Note: the PDK is modified. The flow below ran on IHP SG13G2 with a modified .lib file, in which the cells' delays, pin capacitances and power were randomly rescaled. The results are therefore not those of the original IHP SG13G2. The other PDK files (.lef, .gds, wire RC) are unchanged.

[config.mk]
export PLATFORM = ihp-sg13g2
export DESIGN_NAME = lsu_mem_ctrl_flat
export DESIGN_NICKNAME = d
export VERILOG_FILES = /design/src/rtl/lsu_pkg.sv /design/src/rtl/lsu_mem_ctrl_if.sv /design/src/rtl/lsu_align_check.sv /design/src/rtl/lsu_mem_ctrl.sv /design/src/flat_wrapper.sv
export SDC_FILE = /design/constraint.sdc
export NUM_CORES = 1
export LEC_CHECK = 0
export BUFFER_PORTS_ARGS = -buffer_cell sg13g2_buf_2
export CAP_MARGIN = 20
export CORE_MARGIN = 20
export CORE_UTILIZATION = 43
export CTS_BUF_LIST = sg13g2_buf_16
export CTS_CLUSTER_DIAMETER = 40
export DETAILED_ROUTE_END_ITERATION = 7
export GPL_ROUTABILITY_DRIVEN = 0
export LIB_FILES = /design/modified/sg13g2_stdcell_typ_1p20V_25C.lib
export PLACE_DENSITY_LB_ADDON = 0.05
export SYNTH_ARGS = -nofsm -noshare
export SYNTH_HDL_FRONTEND = slang
export SYNTH_HIERARCHICAL = 1
export SYNTH_SLANG_ARGS = --single-unit
[constraint.sdc]
create_clock -name clk -period 1.56 [get_ports clk]
set_input_delay 0.156 -clock clk [delete_from_list [all_inputs] [get_ports clk]]
set_output_delay 0.156 -clock clk [all_outputs]
set_load 0.005 [all_outputs]
[src/rtl/lsu_pkg.sv]
// rtl/lsu_pkg.sv - funct3 constants, memory access-type codes and LSU FSM states
package lsu_pkg;

  localparam logic [2:0] F3_B  = 3'b000;
  localparam logic [2:0] F3_H  = 3'b001;
  localparam logic [2:0] F3_W  = 3'b010;
  localparam logic [2:0] F3_BU = 3'b100;
  localparam logic [2:0] F3_HU = 3'b101;

  localparam logic [2:0] LT_LB  = 3'b000;
  localparam logic [2:0] LT_LBU = 3'b001;
  localparam logic [2:0] LT_LH  = 3'b010;
  localparam logic [2:0] LT_LHU = 3'b011;
  localparam logic [2:0] LT_LW  = 3'b100;

  localparam logic [1:0] ST_SB = 2'b00;
  localparam logic [1:0] ST_SH = 2'b01;
  localparam logic [1:0] ST_SW = 2'b10;

  typedef enum logic [1:0] {
    S_IDLE   = 2'd0,
    S_ACCESS = 2'd1,
    S_RESP   = 2'd2
  } state_t;

endpackage

[src/rtl/lsu_mem_ctrl_if.sv]
// rtl/lsu_mem_ctrl_if.sv - pipeline-side request/response bundle of the load/store unit
interface lsu_mem_ctrl_if #(
  parameter int ADDR_W = 8
) ();
  logic              req_valid;
  logic              req_ready;
  logic              req_is_store;
  logic [2:0]        req_funct3;
  logic [ADDR_W-1:0] req_addr;
  logic [31:0]       req_wdata;
  logic              resp_valid;
  logic [31:0]       resp_rdata;
  logic              resp_misaligned;
  logic              resp_illegal;

  modport master (
    output req_valid, req_is_store, req_funct3, req_addr, req_wdata,
    input  req_ready, resp_valid, resp_rdata, resp_misaligned, resp_illegal
  );

  modport slave (
    input  req_valid, req_is_store, req_funct3, req_addr, req_wdata,
    output req_ready, resp_valid, resp_rdata, resp_misaligned, resp_illegal
  );
endinterface

[src/rtl/lsu_align_check.sv]
// rtl/lsu_align_check.sv - funct3 decode to memory access types, byte count and error flags
module lsu_align_check
  import lsu_pkg::*;
(
  input  logic       is_store,
  input  logic [2:0] funct3,
  input  logic [1:0] addr_lo,
  output logic [2:0] load_type,
  output logic [1:0] store_type,
  output logic [2:0] nbytes,
  output logic       illegal,
  output logic       misaligned
);

  always_comb begin
    load_type  = LT_LB;
    store_type = ST_SB;
    nbytes     = 3'd1;
    illegal    = 1'b0;
    if (is_store) begin
      case (funct3)
        F3_B:    store_type = ST_SB;
        F3_H:    begin store_type = ST_SH; nbytes = 3'd2; end
        F3_W:    begin store_type = ST_SW; nbytes = 3'd4; end
        default: illegal = 1'b1;
      endcase
    end else begin
      case (funct3)
        F3_B:    load_type = LT_LB;
        F3_BU:   load_type = LT_LBU;
        F3_H:    begin load_type = LT_LH;  nbytes = 3'd2; end
        F3_HU:   begin load_type = LT_LHU; nbytes = 3'd2; end
        F3_W:    begin load_type = LT_LW;  nbytes = 3'd4; end
        default: illegal = 1'b1;
      endcase
    end
    // Illegal wins, so an illegal request never also reports misalignment.
    misaligned = !illegal && ((nbytes == 3'd2 && addr_lo[0]) ||
                              (nbytes == 3'd4 && addr_lo != 2'b00));
  end

endmodule

[src/rtl/lsu_mem_ctrl.sv]
// rtl/lsu_mem_ctrl.sv - load/store initiator between MEM stage and byte-addressed data memory
// Optional LSU_MISALIGN_SPLIT_EN: misaligned accesses run as sequential byte sub-accesses.
module lsu_mem_ctrl
  import lsu_pkg::*;
#(
  parameter int ADDR_W      = 8,
  parameter int WAIT_CYCLES = 0
) (
  input  logic              clk,
  input  logic              rst_n_i,
  lsu_mem_ctrl_if.slave     bus,
  output logic              mem_rd_en_o,
  output logic              mem_wr_en_o,
  output logic [ADDR_W-1:0] mem_addr_o,
  output logic [31:0]       mem_wr_data_o,
  output logic [2:0]        mem_load_type_o,
  output logic [1:0]        mem_store_type_o,
  input  logic [31:0]       mem_rd_data_i
);

`ifdef LSU_MISALIGN_SPLIT_EN
  localparam logic SPLIT_EN = 1'b1;
`else
  localparam logic SPLIT_EN = 1'b0;
`endif
  localparam logic [3:0] WAIT_LAST = 4'(WAIT_CYCLES);

  state_t            state_q, state_d;
  logic              is_store_q, illegal_q, misal_q, split_q;
  logic [2:0]        load_type_q;
  logic [1:0]        store_type_q, byte_idx_q, last_idx_q;
  logic [ADDR_W-1:0] addr_q;
  logic [31:0]       wdata_q, rdata_q, rdata_final;
  logic [3:0]        wait_q;

  logic [2:0] dec_load_type, dec_nbytes;
  logic [1:0] dec_store_type;
  logic       dec_illegal, dec_misal;
  logic       accept, access_last, sub_more;

  lsu_align_check u_align_check (
    .is_store   (bus.req_is_store),
    .funct3     (bus.req_funct3),
    .addr_lo    (bus.req_addr[1:0]),
    .load_type  (dec_load_type),
    .store_type (dec_store_type),
    .nbytes     (dec_nbytes),
    .illegal    (dec_illegal),
    .misaligned (dec_misal)
  );

  assign accept      = (state_q == S_IDLE) && bus.req_valid;
  assign access_last = (state_q == S_ACCESS) && (wait_q == WAIT_LAST);
  assign sub_more    = split_q && (byte_idx_q != last_idx_q);
  // Split loads assemble raw bytes; LH sign extension happens once all bytes are in.
  assign rdata_final = (split_q && load_type_q == LT_LH) ?
                       {{16{rdata_q[15]}}, rdata_q[15:0]} : rdata_q;

  always_ff @(posedge clk or negedge rst_n_i) begin
    if (!rst_n_i) state_q <= S_IDLE;
    else          state_q <= state_d;
  end

  always_comb begin
    state_d              = state_q;
    bus.req_ready        = 1'b0;
    bus.resp_valid       = 1'b0;
    bus.resp_rdata       = 32'h0;
    bus.resp_misaligned  = 1'b0;
    bus.resp_illegal     = 1'b0;
    mem_rd_en_o          = 1'b0;
    mem_wr_en_o          = 1'b0;
    mem_addr_o           = '0;
    mem_wr_data_o        = 32'h0;
    mem_load_type_o      = 3'b000;
    mem_store_type_o     = 2'b00;
    case (state_q)
      S_IDLE: begin
        bus.req_ready = 1'b1;
        if (bus.req_valid)
          state_d = (dec_illegal || (dec_misal && !SPLIT_EN)) ? S_RESP : S_ACCESS;
      end
      S_ACCESS: begin
        mem_rd_en_o      = !is_store_q;
        mem_wr_en_o      = is_store_q && (wait_q == WAIT_LAST);
        mem_addr_o       = addr_q + ADDR_W'(byte_idx_q);
        mem_load_type_o  = split_q ? LT_LBU : load_type_q;
        mem_store_type_o = split_q ? ST_SB : store_type_q;
        mem_wr_data_o    = split_q ? {24'h0, wdata_q[{byte_idx_q, 3'b000} +: 8]} : wdata_q;
        if (access_last && !sub_more) state_d = S_RESP;
      end
      S_RESP: begin
        bus.resp_valid      = 1'b1;
        bus.resp_rdata      = rdata_final;
        bus.resp_misaligned = misal_q;
        bus.resp_illegal    = illegal_q;
        state_d             = S_IDLE;
      end
      default: state_d = S_IDLE;
    endcase
  end

  always_ff @(posedge clk or negedge rst_n_i) begin
    if (!rst_n_i) begin
      is_store_q   <= 1'b0;
      illegal_q    <= 1'b0;
      misal_q      <= 1'b0;
      split_q      <= 1'b0;
      load_type_q  <= 3'b000;
      store_type_q <= 2'b00;
      byte_idx_q   <= 2'b00;
      last_idx_q   <= 2'b00;
      addr_q       <= '0;
      wdata_q      <= 32'h0;
      rdata_q      <= 32'h0;
      wait_q       <= 4'h0;
    end else if (accept) begin
      is_store_q   <= bus.req_is_store;
      illegal_q    <= dec_illegal;
      misal_q      <= dec_misal && !SPLIT_EN;
      split_q      <= dec_misal && SPLIT_EN;
      load_type_q  <= dec_load_type;
      store_type_q <= dec_store_type;
      byte_idx_q   <= 2'b00;
      last_idx_q   <= (dec_misal && SPLIT_EN) ? 2'(dec_nbytes - 3'd1) : 2'b00;
      addr_q       <= bus.req_addr;
      wdata_q      <= bus.req_wdata;
      rdata_q      <= 32'h0;
      wait_q       <= 4'h0;
    end else if (state_q == S_ACCESS) begin
      if (!access_last) begin
        wait_q <= wait_q + 4'h1;
      end else begin
        wait_q <= 4'h0;
        if (!is_store_q) begin
          if (split_q) rdata_q[{byte_idx_q, 3'b000} +: 8] <= mem_rd_data_i[7:0];
          else         rdata_q <= mem_rd_data_i;
        end
        if (sub_more) byte_idx_q <= byte_idx_q + 2'd1;
      end
    end
  end

endmodule

[src/flat_wrapper.sv]
// flat-port wrapper written by rule: the top's interface ports become plain ports
module lsu_mem_ctrl_flat import lsu_pkg::*;
#(
  parameter int ADDR_W      = 8,
  parameter int WAIT_CYCLES = 0
)
  (clk, rst_n_i, mem_rd_en_o, mem_wr_en_o, mem_addr_o, mem_wr_data_o, mem_load_type_o, mem_store_type_o, mem_rd_data_i, bus_req_valid, bus_req_is_store, bus_req_funct3, bus_req_addr, bus_req_wdata, bus_req_ready, bus_resp_valid, bus_resp_rdata, bus_resp_misaligned, bus_resp_illegal);
  lsu_mem_ctrl_if #(.ADDR_W(ADDR_W)) bus_i ();
  input  logic clk;
  input  logic rst_n_i;
  output logic mem_rd_en_o;
  output logic mem_wr_en_o;
  output logic [ADDR_W-1:0] mem_addr_o;
  output logic [31:0] mem_wr_data_o;
  output logic [2:0] mem_load_type_o;
  output logic [1:0] mem_store_type_o;
  input  logic [31:0] mem_rd_data_i;
  input wire logic [$bits(bus_i.req_valid)-1:0] bus_req_valid;
  input wire logic [$bits(bus_i.req_is_store)-1:0] bus_req_is_store;
  input wire logic [$bits(bus_i.req_funct3)-1:0] bus_req_funct3;
  input wire logic [$bits(bus_i.req_addr)-1:0] bus_req_addr;
  input wire logic [$bits(bus_i.req_wdata)-1:0] bus_req_wdata;
  output wire logic [$bits(bus_i.req_ready)-1:0] bus_req_ready;
  output wire logic [$bits(bus_i.resp_valid)-1:0] bus_resp_valid;
  output wire logic [$bits(bus_i.resp_rdata)-1:0] bus_resp_rdata;
  output wire logic [$bits(bus_i.resp_misaligned)-1:0] bus_resp_misaligned;
  output wire logic [$bits(bus_i.resp_illegal)-1:0] bus_resp_illegal;
  assign bus_i.req_valid = bus_req_valid;
  assign bus_i.req_is_store = bus_req_is_store;
  assign bus_i.req_funct3 = bus_req_funct3;
  assign bus_i.req_addr = bus_req_addr;
  assign bus_i.req_wdata = bus_req_wdata;
  assign bus_req_ready = bus_i.req_ready;
  assign bus_resp_valid = bus_i.resp_valid;
  assign bus_resp_rdata = bus_i.resp_rdata;
  assign bus_resp_misaligned = bus_i.resp_misaligned;
  assign bus_resp_illegal = bus_i.resp_illegal;
  lsu_mem_ctrl #(.ADDR_W(ADDR_W), .WAIT_CYCLES(WAIT_CYCLES)) u_core (.clk(clk), .rst_n_i(rst_n_i), .bus(bus_i), .mem_rd_en_o(mem_rd_en_o), .mem_wr_en_o(mem_wr_en_o), .mem_addr_o(mem_addr_o), .mem_wr_data_o(mem_wr_data_o), .mem_load_type_o(mem_load_type_o), .mem_store_type_o(mem_store_type_o), .mem_rd_data_i(mem_rd_data_i));
endmodule
[ihp-sg13g2_excerpts/config.mk]
# From ihp-sg13g2/config.mk (excerpt)
# A value set with ?= is a default, which the design's own settings replace.
export DONT_USE_CELLS += \
sg13g2_lgcp_1 \
sg13g2_sighold \
sg13g2_slgcp_1 \
sg13g2_dfrbp_2
export IO_PLACER_V ?= Metal2
export IO_PLACER_H ?= Metal3
export CORE_MARGIN ?= 17.5
export PLACE_DENSITY ?= 0.65
export MIN_ROUTING_LAYER    ?= Metal2
export MAX_ROUTING_LAYER    ?= Metal5
[ihp-sg13g2_excerpts/tech.lef]
# From ihp-sg13g2/lef/sg13g2_tech.lef (excerpt)
LAYER Metal2
  TYPE ROUTING ;
  DIRECTION VERTICAL ;
  PITCH 0.48 ;
  WIDTH 0.20 ;
END Metal2
LAYER Metal3
  TYPE ROUTING ;
  DIRECTION HORIZONTAL ;
  PITCH 0.42 ;
  WIDTH 0.20 ;
END Metal3
LAYER Metal4
  TYPE ROUTING ;
  DIRECTION VERTICAL ;
  PITCH 0.48 ;
  WIDTH 0.20 ;
END Metal4
LAYER Metal5
  TYPE ROUTING ;
  DIRECTION HORIZONTAL ;
  PITCH 0.42 ;
  WIDTH 0.20 ;
END Metal5
# From ihp-sg13g2/lef/sg13g2_stdcell.lef (excerpt)
SITE CoreSite
  CLASS CORE ;
  SIZE 0.48 BY 3.78 ;
END CoreSite
[ihp-sg13g2_excerpts/setRC.tcl]
# From ihp-sg13g2/setRC.tcl (excerpt)
# Resistance in kohm and capacitance in pF, per um of wire. Final timing uses extracted values instead.
set_layer_rc -layer Metal2 -resistance 2.53519E-03 -capacitance 1.69121E-04
set_layer_rc -layer Metal3 -resistance 1.54329E-03 -capacitance 1.82832E-04
set_layer_rc -layer Metal4 -resistance 6.31424E-04 -capacitance 1.66454E-04
set_layer_rc -layer Metal5 -resistance 6.84051E-04 -capacitance 8.57431E-05
set_wire_rc -signal -resistance 2.07259E-03 -capacitance 1.73072E-04
set_wire_rc -clock -resistance 2.48603E-03 -capacitance 1.44812E-04
[ihp-sg13g2_excerpts/modified/cells.lib]
/* modified .lib (not the original values) */
/* An excerpt, not the whole library; the values are the modified ones that the flow read. Cells:
   for some kinds of gate, the type with the most total area after synthesis of run 1. It also
   covers part of the worst setup path after layout of run 1. Delay tables are given for some arcs
   of that path, cut to the rows and columns near its slews and loads. The other tables are samples,
   cut to their first index points. Other cells, attributes and tables are omitted. */
/* /design/modified/sg13g2_stdcell_typ_1p20V_25C.lib (modified) */
library (sg13g2_stdcell_typ_1p20V_25C) {
  delay_model : table_lookup;
  capacitive_load_unit (1,pf);
  leakage_power_unit : "1pW";
  time_unit : "1ns";
  voltage_unit : "1V";
  nom_voltage : 1.2;
  power_lut_template (POWER_7x7ds1) {
    variable_1 : input_transition_time;
    variable_2 : total_output_net_capacitance;
  }
  lu_table_template (TIMING_DELAY_7x7ds1) {
    variable_1 : input_net_transition;
    variable_2 : total_output_net_capacitance;
  }
  power_lut_template (passive_POWER_7x1ds1) {
    variable_1 : input_transition_time;
  }
  cell (sg13g2_a21oi_1) {
    area : 9.072;
    cell_leakage_power : 70.9757;
    pin (Y) {
      direction : "output";
      function : "!((A1*A2)+B1)";
      max_capacitance : 0.3;
      timing () {
        related_pin : "A1";
        timing_sense : negative_unate;
        timing_type : combinational;
        cell_rise (TIMING_DELAY_7x7ds1) {
          index_1 ("0.0186, 0.0966");
          index_2 ("0.001, 0.0234");
          values ( \
            "0.0633288, 0.241249", \
            "0.0980745, 0.285069" \
          );
        }
      }
    }
    pin (A1) {
      direction : "input";
      capacitance : 0.00280295;
    }
    pin (A2) {
      direction : "input";
      capacitance : 0.00283603;
    }
    pin (B1) {
      direction : "input";
      capacitance : 0.00267681;
    }
  }
  cell (sg13g2_and2_1) {
    area : 9.072;
    cell_leakage_power : 67.4289;
    pin (X) {
      direction : "output";
      function : "(A*B)";
      max_capacitance : 0.3;
      timing () {
        related_pin : "B";
        timing_sense : positive_unate;
        timing_type : combinational;
        cell_rise (TIMING_DELAY_7x7ds1) {
          index_1 ("0.0186, 0.0966");
          index_2 ("0.001, 0.0234");
          values ( \
            "0.106297, 0.20956", \
            "0.152673, 0.257121" \
          );
        }
      }
      internal_power () {
        related_pin : "B";
        rise_power (POWER_7x7ds1) {
          index_1 ("0.0186, 0.0966, 0.174");
          index_2 ("0.001, 0.0234, 0.039");
          values ( \
            "0.0103302, 0.0108622, 0.0108653", \
            "0.0100043, 0.0104805, 0.0106079", \
            "0.00994488, 0.0103419, 0.0103879" \
          );
        }
      }
    }
    pin (A) {
      direction : "input";
      capacitance : 0.00223745;
    }
    pin (B) {
      direction : "input";
      capacitance : 0.00223179;
    }
  }
  cell (sg13g2_buf_1) {
    area : 7.2576;
    pin (X) {
      direction : "output";
      function : "A";
      max_capacitance : 0.3;
      timing () {
        related_pin : "A";
        timing_sense : positive_unate;
        timing_type : combinational;
        cell_fall (TIMING_DELAY_7x7ds1) {
          index_1 ("0.0186, 0.0966");
          index_2 ("0.001, 0.0234");
          values ( \
            "0.0721967, 0.147811", \
            "0.117109, 0.194726" \
          );
        }
      }
    }
    pin (A) {
      direction : "input";
      capacitance : 0.0024671;
    }
  }
  cell (sg13g2_buf_16) {
    area : 45.36;
    cell_leakage_power : 678.841;
    pin (X) {
      direction : "output";
      function : "A";
      max_capacitance : 4.8;
      timing () {
        related_pin : "A";
        timing_sense : positive_unate;
        timing_type : combinational;
        cell_rise (TIMING_DELAY_7x7ds1) {
          index_1 ("0.0186, 0.0966");
          index_2 ("0.001, 0.3744");
          values ( \
            "0.0766784, 0.178021", \
            "0.128246, 0.231223" \
          );
        }
      }
    }
    pin (A) {
      direction : "input";
      capacitance : 0.0185844;
    }
  }
  cell (sg13g2_buf_2) {
    area : 9.072;
    pin (X) {
      direction : "output";
      function : "A";
      max_capacitance : 0.6;
      timing () {
        related_pin : "A";
        timing_sense : positive_unate;
        timing_type : combinational;
        cell_fall (TIMING_DELAY_7x7ds1) {
          index_1 ("0.0186, 0.0966");
          index_2 ("0.001, 0.0468");
          values ( \
            "0.0836353, 0.167918", \
            "0.13334, 0.219404" \
          );
        }
      }
    }
    pin (A) {
      direction : "input";
      capacitance : 0.00285499;
    }
  }
  cell (sg13g2_buf_8) {
    area : 23.5872;
    pin (X) {
      direction : "output";
      function : "A";
      max_capacitance : 2.4;
      timing () {
        related_pin : "A";
        timing_sense : positive_unate;
        timing_type : combinational;
        cell_rise (TIMING_DELAY_7x7ds1) {
          index_1 ("0.0186, 0.0966, 0.174, 0.3294");
          index_2 ("0.001, 0.1872");
          values ( \
            "0.0765424, 0.176334", \
            "0.12834, 0.229742", \
            "0.162038, 0.266131", \
            "0.210766, 0.320973" \
          );
        }
      }
    }
    pin (A) {
      direction : "input";
      capacitance : 0.0093367;
    }
  }
  cell (sg13g2_dfrbpq_1) {
    area : 48.9888;
    cell_leakage_power : 413.518;
    pin (Q) {
      direction : "output";
      function : "IQ";
      max_capacitance : 0.3;
    }
    pin (CLK) {
      direction : "input";
      capacitance : 0.00252041;
      internal_power () {
        rise_power (passive_POWER_7x1ds1) {
          index_1 ("0.0186, 0.0966");
          values ( \
            "0.020547, 0.0198285" \
          );
        }
      }
    }
    pin (D) {
      direction : "input";
      capacitance : 0.00129185;
    }
    pin (RESET_B) {
      direction : "input";
      capacitance : 0.00462886;
    }
    ff (IQ,IQN) {
      clear : "RESET_B'";
      clocked_on : "CLK";
      next_state : "D";
    }
  }
  cell (sg13g2_dfrbpq_2) {
    area : 50.8032;
    pin (Q) {
      direction : "output";
      function : "IQ";
      max_capacitance : 0.6;
      timing () {
        related_pin : "CLK";
        timing_sense : non_unate;
        timing_type : rising_edge;
        cell_fall (TIMING_DELAY_7x7ds1) {
          index_1 ("0.0186, 0.0966, 0.174");
          index_2 ("0.001, 0.0468, 0.078");
          values ( \
            "0.241854, 0.332295, 0.383131", \
            "0.296341, 0.386677, 0.437568", \
            "0.333048, 0.423377, 0.474273" \
          );
        }
      }
    }
    pin (CLK) {
      direction : "input";
      capacitance : 0.00252894;
    }
    pin (D) {
      direction : "input";
      capacitance : 0.00129518;
    }
    pin (RESET_B) {
      direction : "input";
      capacitance : 0.00466896;
    }
    ff (IQ,IQN) {
      clear : "RESET_B'";
      clocked_on : "CLK";
      next_state : "D";
    }
  }
  cell (sg13g2_inv_1) {
    area : 5.4432;
    cell_leakage_power : 27.0914;
    pin (Y) {
      direction : "output";
      function : "!(A)";
      max_capacitance : 0.3;
      timing () {
        related_pin : "A";
        timing_sense : negative_unate;
        timing_type : combinational;
        cell_rise (TIMING_DELAY_7x7ds1) {
          index_1 ("0.0186, 0.0966");
          index_2 ("0.001, 0.0234");
          values ( \
            "0.0234438, 0.0967825", \
            "0.0454101, 0.145212" \
          );
        }
      }
    }
    pin (A) {
      direction : "input";
      capacitance : 0.0025807;
    }
  }
  cell (sg13g2_mux2_1) {
    area : 18.144;
    cell_leakage_power : 113.316;
    pin (X) {
      direction : "output";
      function : "(!S*A0)+(S*A1)";
      max_capacitance : 0.3;
      timing () {
        related_pin : "A0";
        timing_sense : positive_unate;
        timing_type : combinational;
        cell_rise (TIMING_DELAY_7x7ds1) {
          index_1 ("0.0186, 0.0966, 0.174");
          index_2 ("0.001, 0.0234");
          values ( \
            "0.159413, 0.30191", \
            "0.231072, 0.37424", \
            "0.279835, 0.424805" \
          );
        }
      }
      internal_power () {
        related_pin : "S";
        rise_power (POWER_7x7ds1) {
          index_1 ("0.0186, 0.0966");
          index_2 ("0.001, 0.0234, 0.039");
          values ( \
            "0.0117998, 0.0122946, 0.0123303", \
            "0.0116811, 0.0121507, 0.0122267" \
          );
        }
      }
    }
    pin (A0) {
      direction : "input";
      capacitance : 0.00230786;
    }
    pin (A1) {
      direction : "input";
      capacitance : 0.00239423;
    }
    pin (S) {
      direction : "input";
      capacitance : 0.00419176;
    }
  }
  cell (sg13g2_nand2_1) {
    area : 7.2576;
    cell_leakage_power : 59.3093;
    pin (Y) {
      direction : "output";
      function : "!(A*B)";
      max_capacitance : 0.3;
      timing () {
        related_pin : "A";
        timing_sense : negative_unate;
        timing_type : combinational;
        cell_rise (TIMING_DELAY_7x7ds1) {
          index_1 ("0.0186, 0.0966");
          index_2 ("0.001, 0.0234");
          values ( \
            "0.0368032, 0.140714", \
            "0.0708031, 0.209811" \
          );
        }
      }
    }
    pin (A) {
      direction : "input";
      capacitance : 0.00213559;
    }
    pin (B) {
      direction : "input";
      capacitance : 0.00220381;
    }
  }
  cell (sg13g2_nor2_1) {
    area : 7.2576;
    cell_leakage_power : 38.974;
    pin (Y) {
      direction : "output";
      function : "!(A+B)";
      max_capacitance : 0.3;
    }
    pin (A) {
      direction : "input";
      capacitance : 0.00231092;
    }
    pin (B) {
      direction : "input";
      capacitance : 0.00221849;
    }
  }
  cell (sg13g2_nor2b_2) {
    area : 12.7008;
    pin (Y) {
      direction : "output";
      function : "!(A+!B_N)";
      max_capacitance : 0.6;
      timing () {
        related_pin : "A";
        timing_sense : negative_unate;
        timing_type : combinational;
        cell_rise (TIMING_DELAY_7x7ds1) {
          index_1 ("0.0186, 0.0966");
          index_2 ("0.001, 0.0468, 0.078");
          values ( \
            "0.058986, 0.320483, 0.493617", \
            "0.0985062, 0.388307, 0.561709" \
          );
        }
      }
    }
    pin (A) {
      direction : "input";
      capacitance : 0.00431045;
    }
    pin (B_N) {
      direction : "input";
      capacitance : 0.00203716;
    }
  }
  cell (sg13g2_o21ai_1) {
    area : 9.072;
    cell_leakage_power : 68.3856;
    pin (Y) {
      direction : "output";
      function : "!((A1+A2)*B1)";
      max_capacitance : 0.3;
      timing () {
        related_pin : "A1";
        timing_sense : negative_unate;
        timing_type : combinational;
        cell_rise (TIMING_DELAY_7x7ds1) {
          index_1 ("0.0186, 0.0966");
          index_2 ("0.001, 0.0234, 0.039");
          values ( \
            "0.0768677, 0.257171, 0.380632", \
            "0.109651, 0.294437, 0.418223" \
          );
        }
      }
    }
    pin (A1) {
      direction : "input";
      capacitance : 0.00323669;
    }
    pin (A2) {
      direction : "input";
      capacitance : 0.00320698;
    }
    pin (B1) {
      direction : "input";
      capacitance : 0.00308124;
    }
  }
  cell (sg13g2_or4_1) {
    area : 14.5152;
    cell_leakage_power : 101.769;
    pin (X) {
      direction : "output";
      function : "(A+B+C+D)";
      max_capacitance : 0.3;
      timing () {
        related_pin : "A";
        timing_sense : positive_unate;
        timing_type : combinational;
        cell_rise (TIMING_DELAY_7x7ds1) {
          index_1 ("0.0186, 0.0966, 0.174");
          index_2 ("0.001, 0.0234");
          values ( \
            "0.0790335, 0.160513", \
            "0.129437, 0.210738", \
            "0.164267, 0.247013" \
          );
        }
      }
    }
    pin (A) {
      direction : "input";
      capacitance : 0.00282076;
    }
    pin (B) {
      direction : "input";
      capacitance : 0.00272189;
    }
    pin (C) {
      direction : "input";
      capacitance : 0.00268619;
    }
    pin (D) {
      direction : "input";
      capacitance : 0.0025967;
    }
  }
}
(results with the modified .lib)
### Cells and area after synthesis of run 1, for the excerpt's cell types

Instances and area:

| cell type | count | area (um^2) |
|---|---|---|
| dfrbpq_1 | 86 | 4213.0 |
| mux2_1 | 82 | 1487.8 |
| and2_1 | 82 | 743.9 |
| a21oi_1 | 39 | 353.8 |
| buf_16 | 6 | 272.2 |
| inv_1 | 35 | 190.5 |
| buf_8 | 5 | 117.9 |
| buf_1 | 16 | 116.1 |
| nor2_1 | 7 | 50.8 |
| o21ai_1 | 4 | 36.3 |
| nand2_1 | 4 | 29.0 |
| or4_1 | 1 | 14.5 |
| nor2b_2 | 1 | 12.7 |
| other types (13) | 22 | 243.1 |
| total | 390 | 7881.7 |

### Cell delays on the worst setup path of the routed design of run 1

Extracted parasitics: loads include the wires, and delays are computed at the effective capacitance, not at the whole load.

| start of the path | value |
|---|---|
| kind | register to output |
| launch clock arrival | 0.3108 ns |

Arc by arc:

| cell type | timing arc | transitions | wire delay to the input (ns) | input transition (ns) | fanout | output load (pF) | cell delay (ns) | output arrival (ns) |
|---|---|---|---|---|---|---|---|---|
| dfrbpq_2 | CLK->Q | rise->fall | 0.0000 | 0.0350 | 3 | 0.0104 | 0.2717 | 0.5825 |
| buf_2 | A->X | fall->fall | 0.0001 | 0.0428 | 2 | 0.0071 | 0.1103 | 0.6928 |
| buf_1 | A->X | fall->fall | 0.0000 | 0.0339 | 1 | 0.0053 | 0.0955 | 0.7884 |
| nor2b_2 | A->Y | fall->rise | 0.0000 | 0.0360 | 2 | 0.0158 | 0.1540 | 0.9424 |
| buf_8 | A->X | rise->rise | 0.0002 | 0.1570 | 6 | 0.0852 | 0.2002 | 1.1428 |
| buf_16 | A->X | rise->rise | 0.0022 | 0.0795 | 8 | 0.0461 | 0.1290 | 1.2740 |
| buf_16 | A->X | rise->rise | 0.0015 | 0.0378 | 8 | 0.0292 | 0.0970 | 1.3724 |
| and2_1 | B->X | rise->rise | 0.0002 | 0.0300 | 1 | 0.0048 | 0.1305 | 1.5031 |
| buf_2 | A->X | rise->rise | 0.0000 | 0.0506 | 1 | 0.0088 | 0.1142 | 1.6174 |

| at the end point | value |
|---|---|
| data arrival time | 1.6174 ns |
| data required time | 1.4040 ns |
| setup slack | -0.2134 ns |

(results with the modified .lib)
==> results of run 1 <==
## final timing paths
kind | endpoint | from | slack, ns | depth (start not counted)
min | u_core/wdata_q[20] | bus_req_wdata[20] | 0.17 | 2
max reg2reg | u_core/rdata_q[28] | u_core/wait_q[0] | -0.16 | 5
min reg2reg | u_core/load_type_q[0] | u_core/load_type_q[0] | 0.54 | 1
min in group asynchronous | u_core/rdata_q[18] | rst_n_i | 0.28 | 1
max in group asynchronous | u_core/rdata_q[5] | rst_n_i | 0.77 | 3
max | mem_wr_data_o[19] | u_core/state_q[1] | -0.21 | 8
## flip-flops by register name, summed over array words and instances (netlist names)
name	cells
u_core/wait_q	4
u_core/addr_q	8
u_core/store_type_q	2
u_core/misal_q	1
u_core/state_q	2
u_core/illegal_q	1
u_core/rdata_q	32
u_core/wdata_q	32
u_core/is_store_q	1
u_core/load_type_q	3
## placed cells by master, fill, tap and decap left out, drive strengths merged
cell type / instances
buf: 273
dfrbpq: 86
and2: 83
mux2: 82
inv: 45
a21oi: 37
nor2: 8
o21ai: 4
nand2: 4
nor3: 4
nand2b: 4
nor2b: 3
a22oi: 2
nor4: 1
and3: 1
or4: 1
or3: 1
nand3b: 1
nand4: 1
## where the power goes
group | internal (mW) | switching, mW | total [mW]
Combinational | 1.18 | 0.452 | 1.63
Sequential | 6.67 | 0.131 | 6.80
Clock | 1.99 | 0.700 | 2.69
## repair_timing
| action | in CTS | in global routing |
|---|---|---|
| gates cloned | 0 | 0 |
| resized for setup | 45 | 46 |
| pin swaps | 10 | 7 |
| setup buffers | 17 | 12 |
| setup endpoints to repair | 118 | 166 |
## layout make-up
type | count | area [um^2]
Clock buffer | 17 | 771
Clock inverter | 10 | 54.4
Fill cell | 883 | 6280
Inverter | 35 | 191
Multi-Input combinational cell | 237 | 2950
Sequential cell | 86 | 4220
Timing Repair Buffer | 256 | 3310
## through the flow
step	area [um^2]	worst slack [ns]	hold WS [ns]
floorplan	7840	-0.0203	0.297
global placement	9590	-0.122	0.484
detailed placement	9590	-0.146	0.486
CTS	11000	-0.238	0.134
global route	11500	-0.312	0.153
finish	11500	-0.213	0.166
## routing by layer
metal	GRT usage	wire length, um
Metal2	0.195	9780
Metal3	0.112	7230
Metal4	0	160
Metal5	0	0
==> results by group, run 1 <==
Power and ir drop
  • Power Dens Cells: 967 nW/um^2
  • Worst VDD drop: 19,500 uV
  • Tot Pwr: 11.1 mW
  • Pleak: 259 nW

Finish
  • Layout overhead on the synthesized area: 46.7%
  • ANT cells: 0
  • Nets: 712
  • Fraction of layout cells with a size suffix above 1: 0.385
  • Core Util, Final: 0.647
  • Post-Layout Cell Count: 641

Floorplan
  • Die height: 175 um
  • Tap cells: 0
  • Core box area: 17,800 um^2
  • Die W: 175 um
  • Die area: 30,600 um^2
  • Initial Util: 0.441
  • # IOs: 162
  • FP Rows: 35

Route
  • DRT Pass-1 Iters: 4
  • Iter 0 DRT Violations: 114
  • DRC errors left: 0
  • Vias: 3,351
  • Antenna-violating nets left: 0
  • Vias per cell: 5.23
  • Wirelength, routed: 17,200 um
  • Drt wl/cell: 26.8 um

STA
  • Final Hold Viols: 0
  • Setup TNS: -22.04 ns
  • Post-route clock period utilization: 1.14
  • Max-Slew Margin vs Limit: 0.884
  • Unrepaired setup endpoints after global routing: yes
  • Slew @ Worst Pin: 0.292 ns
  • Final Max Tran Viols: 0
  • Final setup fails: 162
  • Final worst setup slack: -0.213 ns
  • Max Fclk: 564 MHz
  • Post-layout min period: 1.77 ns
  • Clock skew: 0.00611 ns
  • Max-fanout violation count: 1

Status
  • Outcome: complete, but fails checks
  • Failing checks: fanout limit, setup timing

Critical path
  • WP buf/inv: 6
  • Crit-path cells: buf_2, buf_1, nor2b_2, buf_8, buf_16, buf_16, and2_1, buf_2
  • CP peak stage delay: 0.27 ns
  • Slowest cell on crit path: dfrbpq_2
  • CP endpoint kind: output pin
  • Startpoint Class: flop
  • Worst Setup Path Type: flop to output pin
  • CP Max Fanout: 8
  • Critical Path AT: 1.62 ns
  • Required @ worst endpoint: 1.40 ns
  • Top cell family by delay on the critical path: buffers and inverters

Flow run
  • Max-Cap Viols: 0

Clock tree
  • CTS buffer count: 17
  • Maximum clock insertion buffer count: 2
  • CTS Hold Bufs: 0
  • CTS tree: built
  • Clock Latency Late Sink: 0.32 ns
  • H-tree levels: 4
  • Clock sink total: 86
  • CTS root buf: buf_16
  • Clock-pin slew on the worst setup and hold paths: 0.03 ns

GRT
  • GRT Util Overall: 0.0744
  • Global route overflow: 0
  • First-pass GRT wire length: 25,600 um
  • Largest net degree at the start of global routing: 17
  • Initial antenna violation count: 0
  • Vias in the first global route: 3,770

Synth
  • Post-Syn Area: 7840 um^2
  • Avg Synthesized Cell Area: 20.4 um^2
  • Ys Warns: 5
  • Syn Nets: 464
  • Mapped Cells: 385

Placement
  • Dpl cells: 590
  • I/O Buffers: 161
  • Post-DP HPWL: 13,100 um

Worst hold path
  • Class of the worst hold path: input port to flop
(Power assumes the default switching activity.)
==> inputs of run 2 (changes only) <==
--- a/config.mk
+++ b/config.mk
@@ -7,6 +7,7 @@
 export LEC_CHECK = 0
 export BUFFER_PORTS_ARGS = -buffer_cell sg13g2_buf_2
 export CAP_MARGIN = 20
+export CORE_ASPECT_RATIO = 0.8
 export CORE_MARGIN = 20
 export CORE_UTILIZATION = 43
 export CTS_BUF_LIST = sg13g2_buf_16
@@ -14,6 +15,7 @@
 export DETAILED_ROUTE_END_ITERATION = 7
 export GPL_ROUTABILITY_DRIVEN = 0
 export LIB_FILES = /design/modified/sg13g2_stdcell_typ_1p20V_25C.lib
+export MAX_ROUTING_LAYER = Metal4
 export PLACE_DENSITY_LB_ADDON = 0.05
 export SYNTH_ARGS = -nofsm -noshare
 export SYNTH_HDL_FRONTEND = slang
==> constraint.sdc (replaced) <==
create_clock -name clk -period 1.56 [get_ports clk]
set_input_delay 0.312 -clock clk [delete_from_list [all_inputs] [get_ports clk]]
set_output_delay 0.312 -clock clk [all_outputs]
set_load 0.005 [all_outputs]
(results with the modified .lib)
==> run 2 against run 1 <==
  * The run still ends with fanout limit, setup timing unresolved
  * Clock-buffer cell count is the same
  * Die area grew 0.22%
  * Highest routed layer unchanged
  * Routed wire length shrank 0.54%
  * Critical endpoint is now mem_addr_o[1]
  * Critical path depth shrank 2
  * Core utilization grew 0.069 points
  * Worst setup slack lost 0.075 ns
  * Largest cell class unchanged
  * Design area shrank 0.57%
==> results by group, run 2 (synthesis gave the netlist of run 1 again) <==
Clock tree
  • H-tree levels: 4 (unchanged)
  • Maximum clock insertion buffer count: 2 (unchanged)
  • CTS root buf: buf_16 (unchanged)
  • Clock-pin slew on the worst setup and hold paths: 0.04 ns (was 0.03 ns)
  • Clock sink total: 86 (unchanged)
  • CTS buffer count: 17 (unchanged)
  • CTS Hold Bufs: 0 (unchanged)
  • CTS tree: built (unchanged)
  • Clock Latency Late Sink: 0.32 ns (about the same)

Finish
  • Commonest non-fill, non-tap cell in the layout: buf_2 (unchanged)
  • Most frequent cells in the layout: 181 x buf_2, 83 x dfrbpq_1, 82 x and2_1, 82 x mux2_1, 45 x inv_1 (was 169 x buf_2, 83 x dfrbpq_1, 82 x and2_1, 82 x mux2_1, 45 x inv_1)
  • Layout overhead on the synthesized area: 45.9% (was 46.7%)
  • Largest regs: u_core/rdata_q x32, u_core/wdata_q x32, u_core/addr_q x8 (unchanged)
  • Fraction of layout cells with a size suffix above 1: 0.399 (was 0.385)
  • Area of the multi-input gates: 2950 um^2 (unchanged)
  • Post-Layout Cell Count: 647 (was 641)
  • Nets: 718 (was 712)
  • ANT cells: 0 (unchanged)
  • # fillers: 859 (was 883)
  • Sequential standard cell area: 4220 um^2 (unchanged)

Floorplan
  • Die area: 30,700 um^2 (was 30,600 um^2)
  • FP Rows: 31 (was 35)
  • # IOs: 162 (unchanged)
  • Tap cells: 0 (unchanged)
  • Die height: 161 um (was 175 um)
  • Initial Util: 0.444 (was 0.441)
  • Core box area: 17,700 um^2 (was 17,800 um^2)
  • Die W: 191 um (was 175 um)

GRT
  • Global route overflow: 0 (unchanged)
  • Largest net degree at the start of global routing: 17 (unchanged)
  • Vias in the first global route: 3,826 (was 3,770)
  • First-pass GRT wire length: 25,800 um (was 25,600 um)
  • GRT Util Overall: 0.104 (was 0.0744)
  • Initial antenna violation count: 0 (unchanged)

Critical path
  • Reg-to-reg slack, setup: -0.26 ns (was -0.16 ns)
  • Reg2reg path depth: 7 (was 5)
  • CP endpoint kind: output pin (unchanged)
  • Critical Path AT: 1.54 ns (was 1.62 ns)
  • Reg2Reg Launch Point: u_core/state_q[0] (was u_core/wait_q[0])
  • Startpoint Class: flop (unchanged)
  • Worst Setup Path Type: flop to output pin (unchanged)
  • R2R Path End: u_core/wait_q[3] (was u_core/rdata_q[28])
  • CP Max Fanout: 8 (unchanged)
  • Required @ worst endpoint: 1.25 ns (was 1.40 ns)

STA
  • Final setup fails: 158 (was 162)
  • Slew @ Worst Pin: 0.288 ns (was 0.292 ns)
  • Max-Slew Margin vs Limit: 0.885 (was 0.884)
  • Max-fanout violation count: 1 (unchanged)
  • Post-route clock period utilization: 1.19 (was 1.14)
  • Clock skew: 0.00938 ns (was 0.00611 ns)
  • Post-layout min period: 1.85 ns (was 1.77 ns)
  • Final worst setup slack: -0.289 ns (was -0.213 ns)
  • Worst hold margin: 0.318 ns (was 0.166 ns)
  • Final Hold Viols: 0 (unchanged)
  • Final Max Tran Viols: 0 (unchanged)
  • Unrepaired setup endpoints after global routing: yes (unchanged)
  • Max Fclk: 541 MHz (was 564 MHz)

Route
  • Vias per cell: 5.18 (was 5.23)
  • Wirelength, routed: 17,100 um (was 17,200 um)
  • DRC errors left: 0 (unchanged)
  • Iter 0 DRT Violations: 137 (was 114)
  • Drt wl/cell: 26.4 um (was 26.8 um)
  • Antenna-violating nets left: 0 (unchanged)
  • DRT Pass-1 Iters: 4 (unchanged)
  • Vias: 3,350 (was 3,351)

Worst hold path
  • Hold path depth: 2 (unchanged)
  • Worst Hold Launch: bus_req_wdata[21] (was bus_req_wdata[20])
  • Class of the worst hold path: input port to flop (unchanged)
  • Hold Path Sink: u_core/wdata_q[21] (was u_core/wdata_q[20])

Power and ir drop
  • Pleak: 258 nW (was 259 nW)
  • Power Dens Cells: 967 nW/um^2 (about the same)
  • Worst VDD drop: 13,700 uV (was 19,500 uV)
  • Tot Pwr: 11.1 mW (about the same)

Status
  • Failing checks: fanout limit, setup timing (unchanged)
  • Outcome: complete, but fails checks (unchanged)

Flow run
  • Max-Cap Viols: 0 (unchanged)

Placement
  • Post-DP HPWL: 13,300 um (was 13,100 um)
  • I/O Buffers: 161 (unchanged)
  • Dpl cells: 596 (was 590)
  • Pre-CTS setup slack: -0.143 ns (was -0.146 ns)
run 2: metal layers:
| metal | vias up | routed length, um | share of wire | track usage |
|---|---|---|---|---|
| Metal1 | 1851 | - | - | - |
| Metal5 | - | 0 | 0 | - |
| Metal4 | 0 | 149 | 0.0087 | 0 |
| Metal2 | 1480 | 8790 | 0.51 | 0.173 |
| Metal3 | 19 | 8130 | 0.48 | 0.130 |
run 2: report_power, final:
| group | internal, mW | total, mW | switching (mW) |
|---|---|---|---|
| logic | 1.13 | 1.58 | 0.445 |
| registers | 6.67 | 6.79 | 0.126 |
| clock network | 1.99 | 2.68 | 0.693 |
run 2: final cells by class:
type / count / area share
Sequential cell: 86 / 0.369
Inverter: 35 / 0.0167
Multi-Input combinational cell: 237 / 0.258
Timing Repair Buffer: 262 / 0.284
Clock inverter: 10 / 0.00476
Clock buffer: 17 / 0.0674
run 2: worst max-delay path by stage:
stage | slack [ns] | startpoint | end | depth (start not counted)
after floorplan | -0.02 | u_core/state_q[0] | u_core/load_type_q[2] | 7
after global placement | -0.08 | u_core/wait_q[1] | mem_wr_en_o | 4
after detailed placement | -0.14 | u_core/state_q[1] | u_core/rdata_q[29] | 5
after CTS | -0.28 | u_core/state_q[0] | mem_wr_data_o[11] | 6
after global routing | -0.37 | u_core/state_q[1] | mem_addr_o[1] | 7
final | -0.29 | u_core/state_q[0] | mem_addr_o[1] | 6
run 2: worst max-delay path, cell delays in order, from the launching register on:
cell and delay [ns]:
dfrbpq_2 0.29, nor2b_2 0.27, buf_2 0.18, buf_8 0.13, buf_16 0.11, and2_1 0.14
buf_2 0.12
run 2: metrics by stage:
step / area (um^2) / utilization / setup TNS [ns]
2_1_floorplan: 7840 / - / -0.343
3_3_place_gp: 9740 / 0.552 / -1.11
3_5_place_dp: 9740 / 0.552 / -5.90
4_1_cts: 11200 / 0.636 / -24.85
5_1_grt: 11400 / 0.647 / -39.61
6_report: 11400 / 0.647 / -26.23
run 2: what timing repair did:
action | 4_1_cts | 5_1_grt
pin swaps | 13 | 3
endpoints found under the setup margin | 149 | 165
setup buffers | 19 | 9
gates cloned | 0 | 0
resized for setup | 56 | 19
==> inputs of run 3 (changes only) <==
--- a/config.mk
+++ b/config.mk
@@ -7,6 +7,8 @@
 export LEC_CHECK = 0
 export BUFFER_PORTS_ARGS = -buffer_cell sg13g2_buf_2
 export CAP_MARGIN = 20
+export CELL_PAD_IN_SITES_DETAIL_PLACEMENT = 1
+export CELL_PAD_IN_SITES_GLOBAL_PLACEMENT = 1
 export CORE_ASPECT_RATIO = 0.8
 export CORE_MARGIN = 20
 export CORE_UTILIZATION = 43
==> constraint.sdc (replaced) <==
create_clock -name clk -period 2.3 [get_ports clk]
set_input_delay 0.46 -clock clk [delete_from_list [all_inputs] [get_ports clk]]
set_output_delay 0.46 -clock clk [all_outputs]
set_load 0.005 [all_outputs]
(results with the modified .lib)
==> run 3 against run 2 <==
  * The run ends with fanout limit unresolved
  * Sequential power decreased by 32%
  * Critical endpoint is now mem_wr_en_o
  * Largest cell class unchanged
  * Die area stayed put
  * Non-clock buffer count down 38
  * Worst setup slack better by 0.42 ns
  * Clock skew is 0.0046 ns lower
  * Cell count decreased by 5.9%
  * Clock power decreased by 32%
  * Register-to-register slack better by 0.54 ns
  * Core utilization shrank 7.0 points
  * Critical path depth did not move
==> results by group, run 3 (synthesis gave the netlist of run 1 again) <==
Status
  • Outcome: complete, but fails checks (unchanged)
  • Failing checks: fanout limit (was fanout limit, setup timing)

Route
  • Antenna-violating nets left: 0 (unchanged)
  • Drt wl/cell: 29.3 um (was 26.4 um)
  • Vias per cell: 5.44 (was 5.18)
  • DRC errors left: 0 (unchanged)
  • DRT Pass-1 Iters: 4 (unchanged)
  • Iter 0 DRT Violations: 113 (was 137)
  • Vias: 3,311 (was 3,350)
  • Wirelength, routed: 17,800 um (was 17,100 um)

STA
  • Max-Slew Margin vs Limit: 0.814 (was 0.885)
  • Slew @ Worst Pin: 0.466 ns (was 0.288 ns)
  • Unrepaired setup endpoints after global routing: no (was yes)
  • Final setup fails: 0 (was 158)
  • Final worst setup slack: 0.129 ns (was -0.289 ns)
  • Setup TNS: 0 ns (was -26.23 ns)
  • Final Max Tran Viols: 0 (unchanged)
  • Clock skew: 0.00479 ns (was 0.00938 ns)
  • Post-layout min period: 2.17 ns
  • Max Fclk: 461 MHz
  • Worst hold margin: 0.436 ns (was 0.318 ns)
  • Final Hold Viols: 0 (unchanged)
  • Max-fanout violation count: 1 (unchanged)
  • Post-route clock period utilization: 0.944

Power and ir drop
  • Tot Pwr: 7.19 mW (was 11.1 mW)
  • Pleak: 250 nW (was 258 nW)
  • Switching share of power: 0.115 (was 0.114)
  • Part of the power in registers: 0.642 (was 0.615)
  • Int Power: 6.36 mW (was 9.79 mW)
  • Clock share of power: 0.253 (was 0.243)
  • Comb pwr share: 0.104 (was 0.143)
  • Worst VDD drop: 12,200 uV (was 13,700 uV)
  • Power Dens Cells: 705 nW/um^2 (was 967 nW/um^2)
  • Switching power: 828 uW (was 1.26 mW)

Finish
  • Post-Layout Cell Count: 609 (was 647)
  • Most frequent cells in the layout: 172 x buf_2, 84 x dfrbpq_1, 82 x and2_1, 82 x mux2_1, 46 x buf_1 (was 181 x buf_2, 83 x dfrbpq_1, 82 x and2_1, 82 x mux2_1, 45 x inv_1)
  • Largest regs: u_core/rdata_q x32, u_core/wdata_q x32, u_core/addr_q x8 (unchanged)
  • Commonest non-fill, non-tap cell in the layout: buf_2 (unchanged)
  • # fillers: 1,130 (was 859)
  • Layout overhead on the synthesized area: 30.0% (was 45.9%)
  • Fraction of layout cells with a size suffix above 1: 0.337 (was 0.399)
  • Nets: 680 (was 718)
  • ANT cells: 0 (unchanged)

Floorplan
  • Tap cells: 0 (unchanged)
  • Die height: 161 um (unchanged)
  • FP Rows: 31 (unchanged)
  • Die area: 30,700 um^2 (unchanged)
  • Initial Util: 0.444 (unchanged)
  • Die W: 191 um (unchanged)
  • # IOs: 162 (unchanged)
  • Core box area: 17,700 um^2 (unchanged)

Clock tree
  • Maximum clock insertion buffer count: 2 (unchanged)
  • CTS Hold Bufs: 0 (unchanged)
  • CTS buffer count: 17 (unchanged)
  • Clock sink total: 86 (unchanged)
  • Clock Latency Late Sink: 0.31 ns (was 0.32 ns)
  • CTS root buf: buf_16 (unchanged)
  • CTS tree: built (unchanged)
  • Clock-pin slew on the worst setup and hold paths: 0.04 ns (about the same)
  • H-tree levels: 4 (unchanged)

GRT
  • Largest net degree at the start of global routing: 17 (unchanged)
  • Initial antenna violation count: 0 (unchanged)
  • Global route overflow: 0 (unchanged)
  • First-pass GRT wire length: 27,200 um (was 25,800 um)
  • Vias in the first global route: 3,891 (was 3,826)
  • GRT Util Overall: 0.109 (was 0.104)

Placement
  • Dpl cells: 577 (was 596)
  • I/O Buffers: 161 (unchanged)
  • Post-DP HPWL: 14,400 um (was 13,300 um)
  • Pre-CTS setup slack: 0.145 ns (was -0.143 ns)

Worst hold path
  • Class of the worst hold path: flop to flop (was input port to flop)
  • Worst Hold Launch: u_core/state_q[1] (was bus_req_wdata[21])

Critical path
  • Critical Path AT: 1.71 ns (was 1.54 ns)
  • Worst Setup Path Type: flop to output pin (unchanged)
  • CP Max Fanout: 8 (unchanged)
  • CP startpoint: u_core/state_q[0] (unchanged)
  • Startpoint Class: flop (unchanged)
  • Reg2Reg Launch Point: u_core/wait_q[0] (was u_core/state_q[0])
  • Required @ worst endpoint: 1.84 ns (was 1.25 ns)
  • CP endpoint kind: output pin (unchanged)

Flow run
  • Max-Cap Viols: 0 (unchanged)
## run 3: cell count changes in the layout (fill, tap and decap cells not counted), moves of 3 or more
cell | previous run | this run
buf_1 | 35 | 46
buf_8 | 28 | 5
buf_4 | 4 | 1
buf_16 | 31 | 17
buf_2 | 181 | 172
## run 3: metal layers
metal   wire length, um  GRT usage  vias up
Metal1                -          -     1774
Metal2             9530      0.190     1520
Metal3             8260      0.130       17
Metal4               49          0        0
Metal5                0          -        -
## run 3: timing repair
action,4_1_cts,5_1_grt
setup buffers,3,2
resized for setup,9,8
endpoints found under the setup margin,52,41
cloned,0,0
## run 3: through the flow
stage               instance area [um^2]   util
detailed placement                  9230  0.523
finish                             10200  0.577
CTS                                10100  0.573
global route                       10200  0.577
global placement                    9230  0.522
floorplan                           7840      -
## run 3: critical path, cell delays in order (launching register included)
cell and delay, ns:
dfrbpq_2 0.31, nor2b_2 0.30, buf_8 0.17, buf_1 0.13, buf_8 0.14, and3_1 0.20
buf_2 0.14
## run 3: path summary, 6_finish.rpt
path / end / slack, ns / cells past startpoint
worst max-delay path: mem_wr_en_o / 0.13 / 6
worst min-delay path: u_core/state_q[1] / 0.44 / 1
worst max register to register: u_core/rdata_q[22] / 0.28 / 5
worst min register to register: u_core/state_q[1] / 0.44 / 1
max in group asynchronous: u_core/wdata_q[0] / 1.01 / 3
min in group asynchronous: u_core/rdata_q[8] / 0.48 / 1
## run 3: power groups by stage
stage / clock, mW / combinational (mW) / sequential [mW]
2_1_floorplan: 0 / 0.544 / 4.62
3_3_place_gp: 0 / 0.707 / 4.65
3_5_place_dp: 0 / 0.727 / 4.66
4_1_cts: 1.85 / 0.746 / 4.62
5_1_grt: 1.91 / 0.818 / 4.64
6_report: 1.82 / 0.749 / 4.62
## run 3: cell type report
class / count / area (um^2) / area share
Timing Repair Buffer: 224 / 2030 / 0.199
Multi-Input combinational cell: 237 / 2930 / 0.288
Inverter: 35 / 191 / 0.0187
Sequential cell: 86 / 4220 / 0.414
Clock buffer: 17 / 771 / 0.0757
Clock inverter: 10 / 54.4 / 0.00534
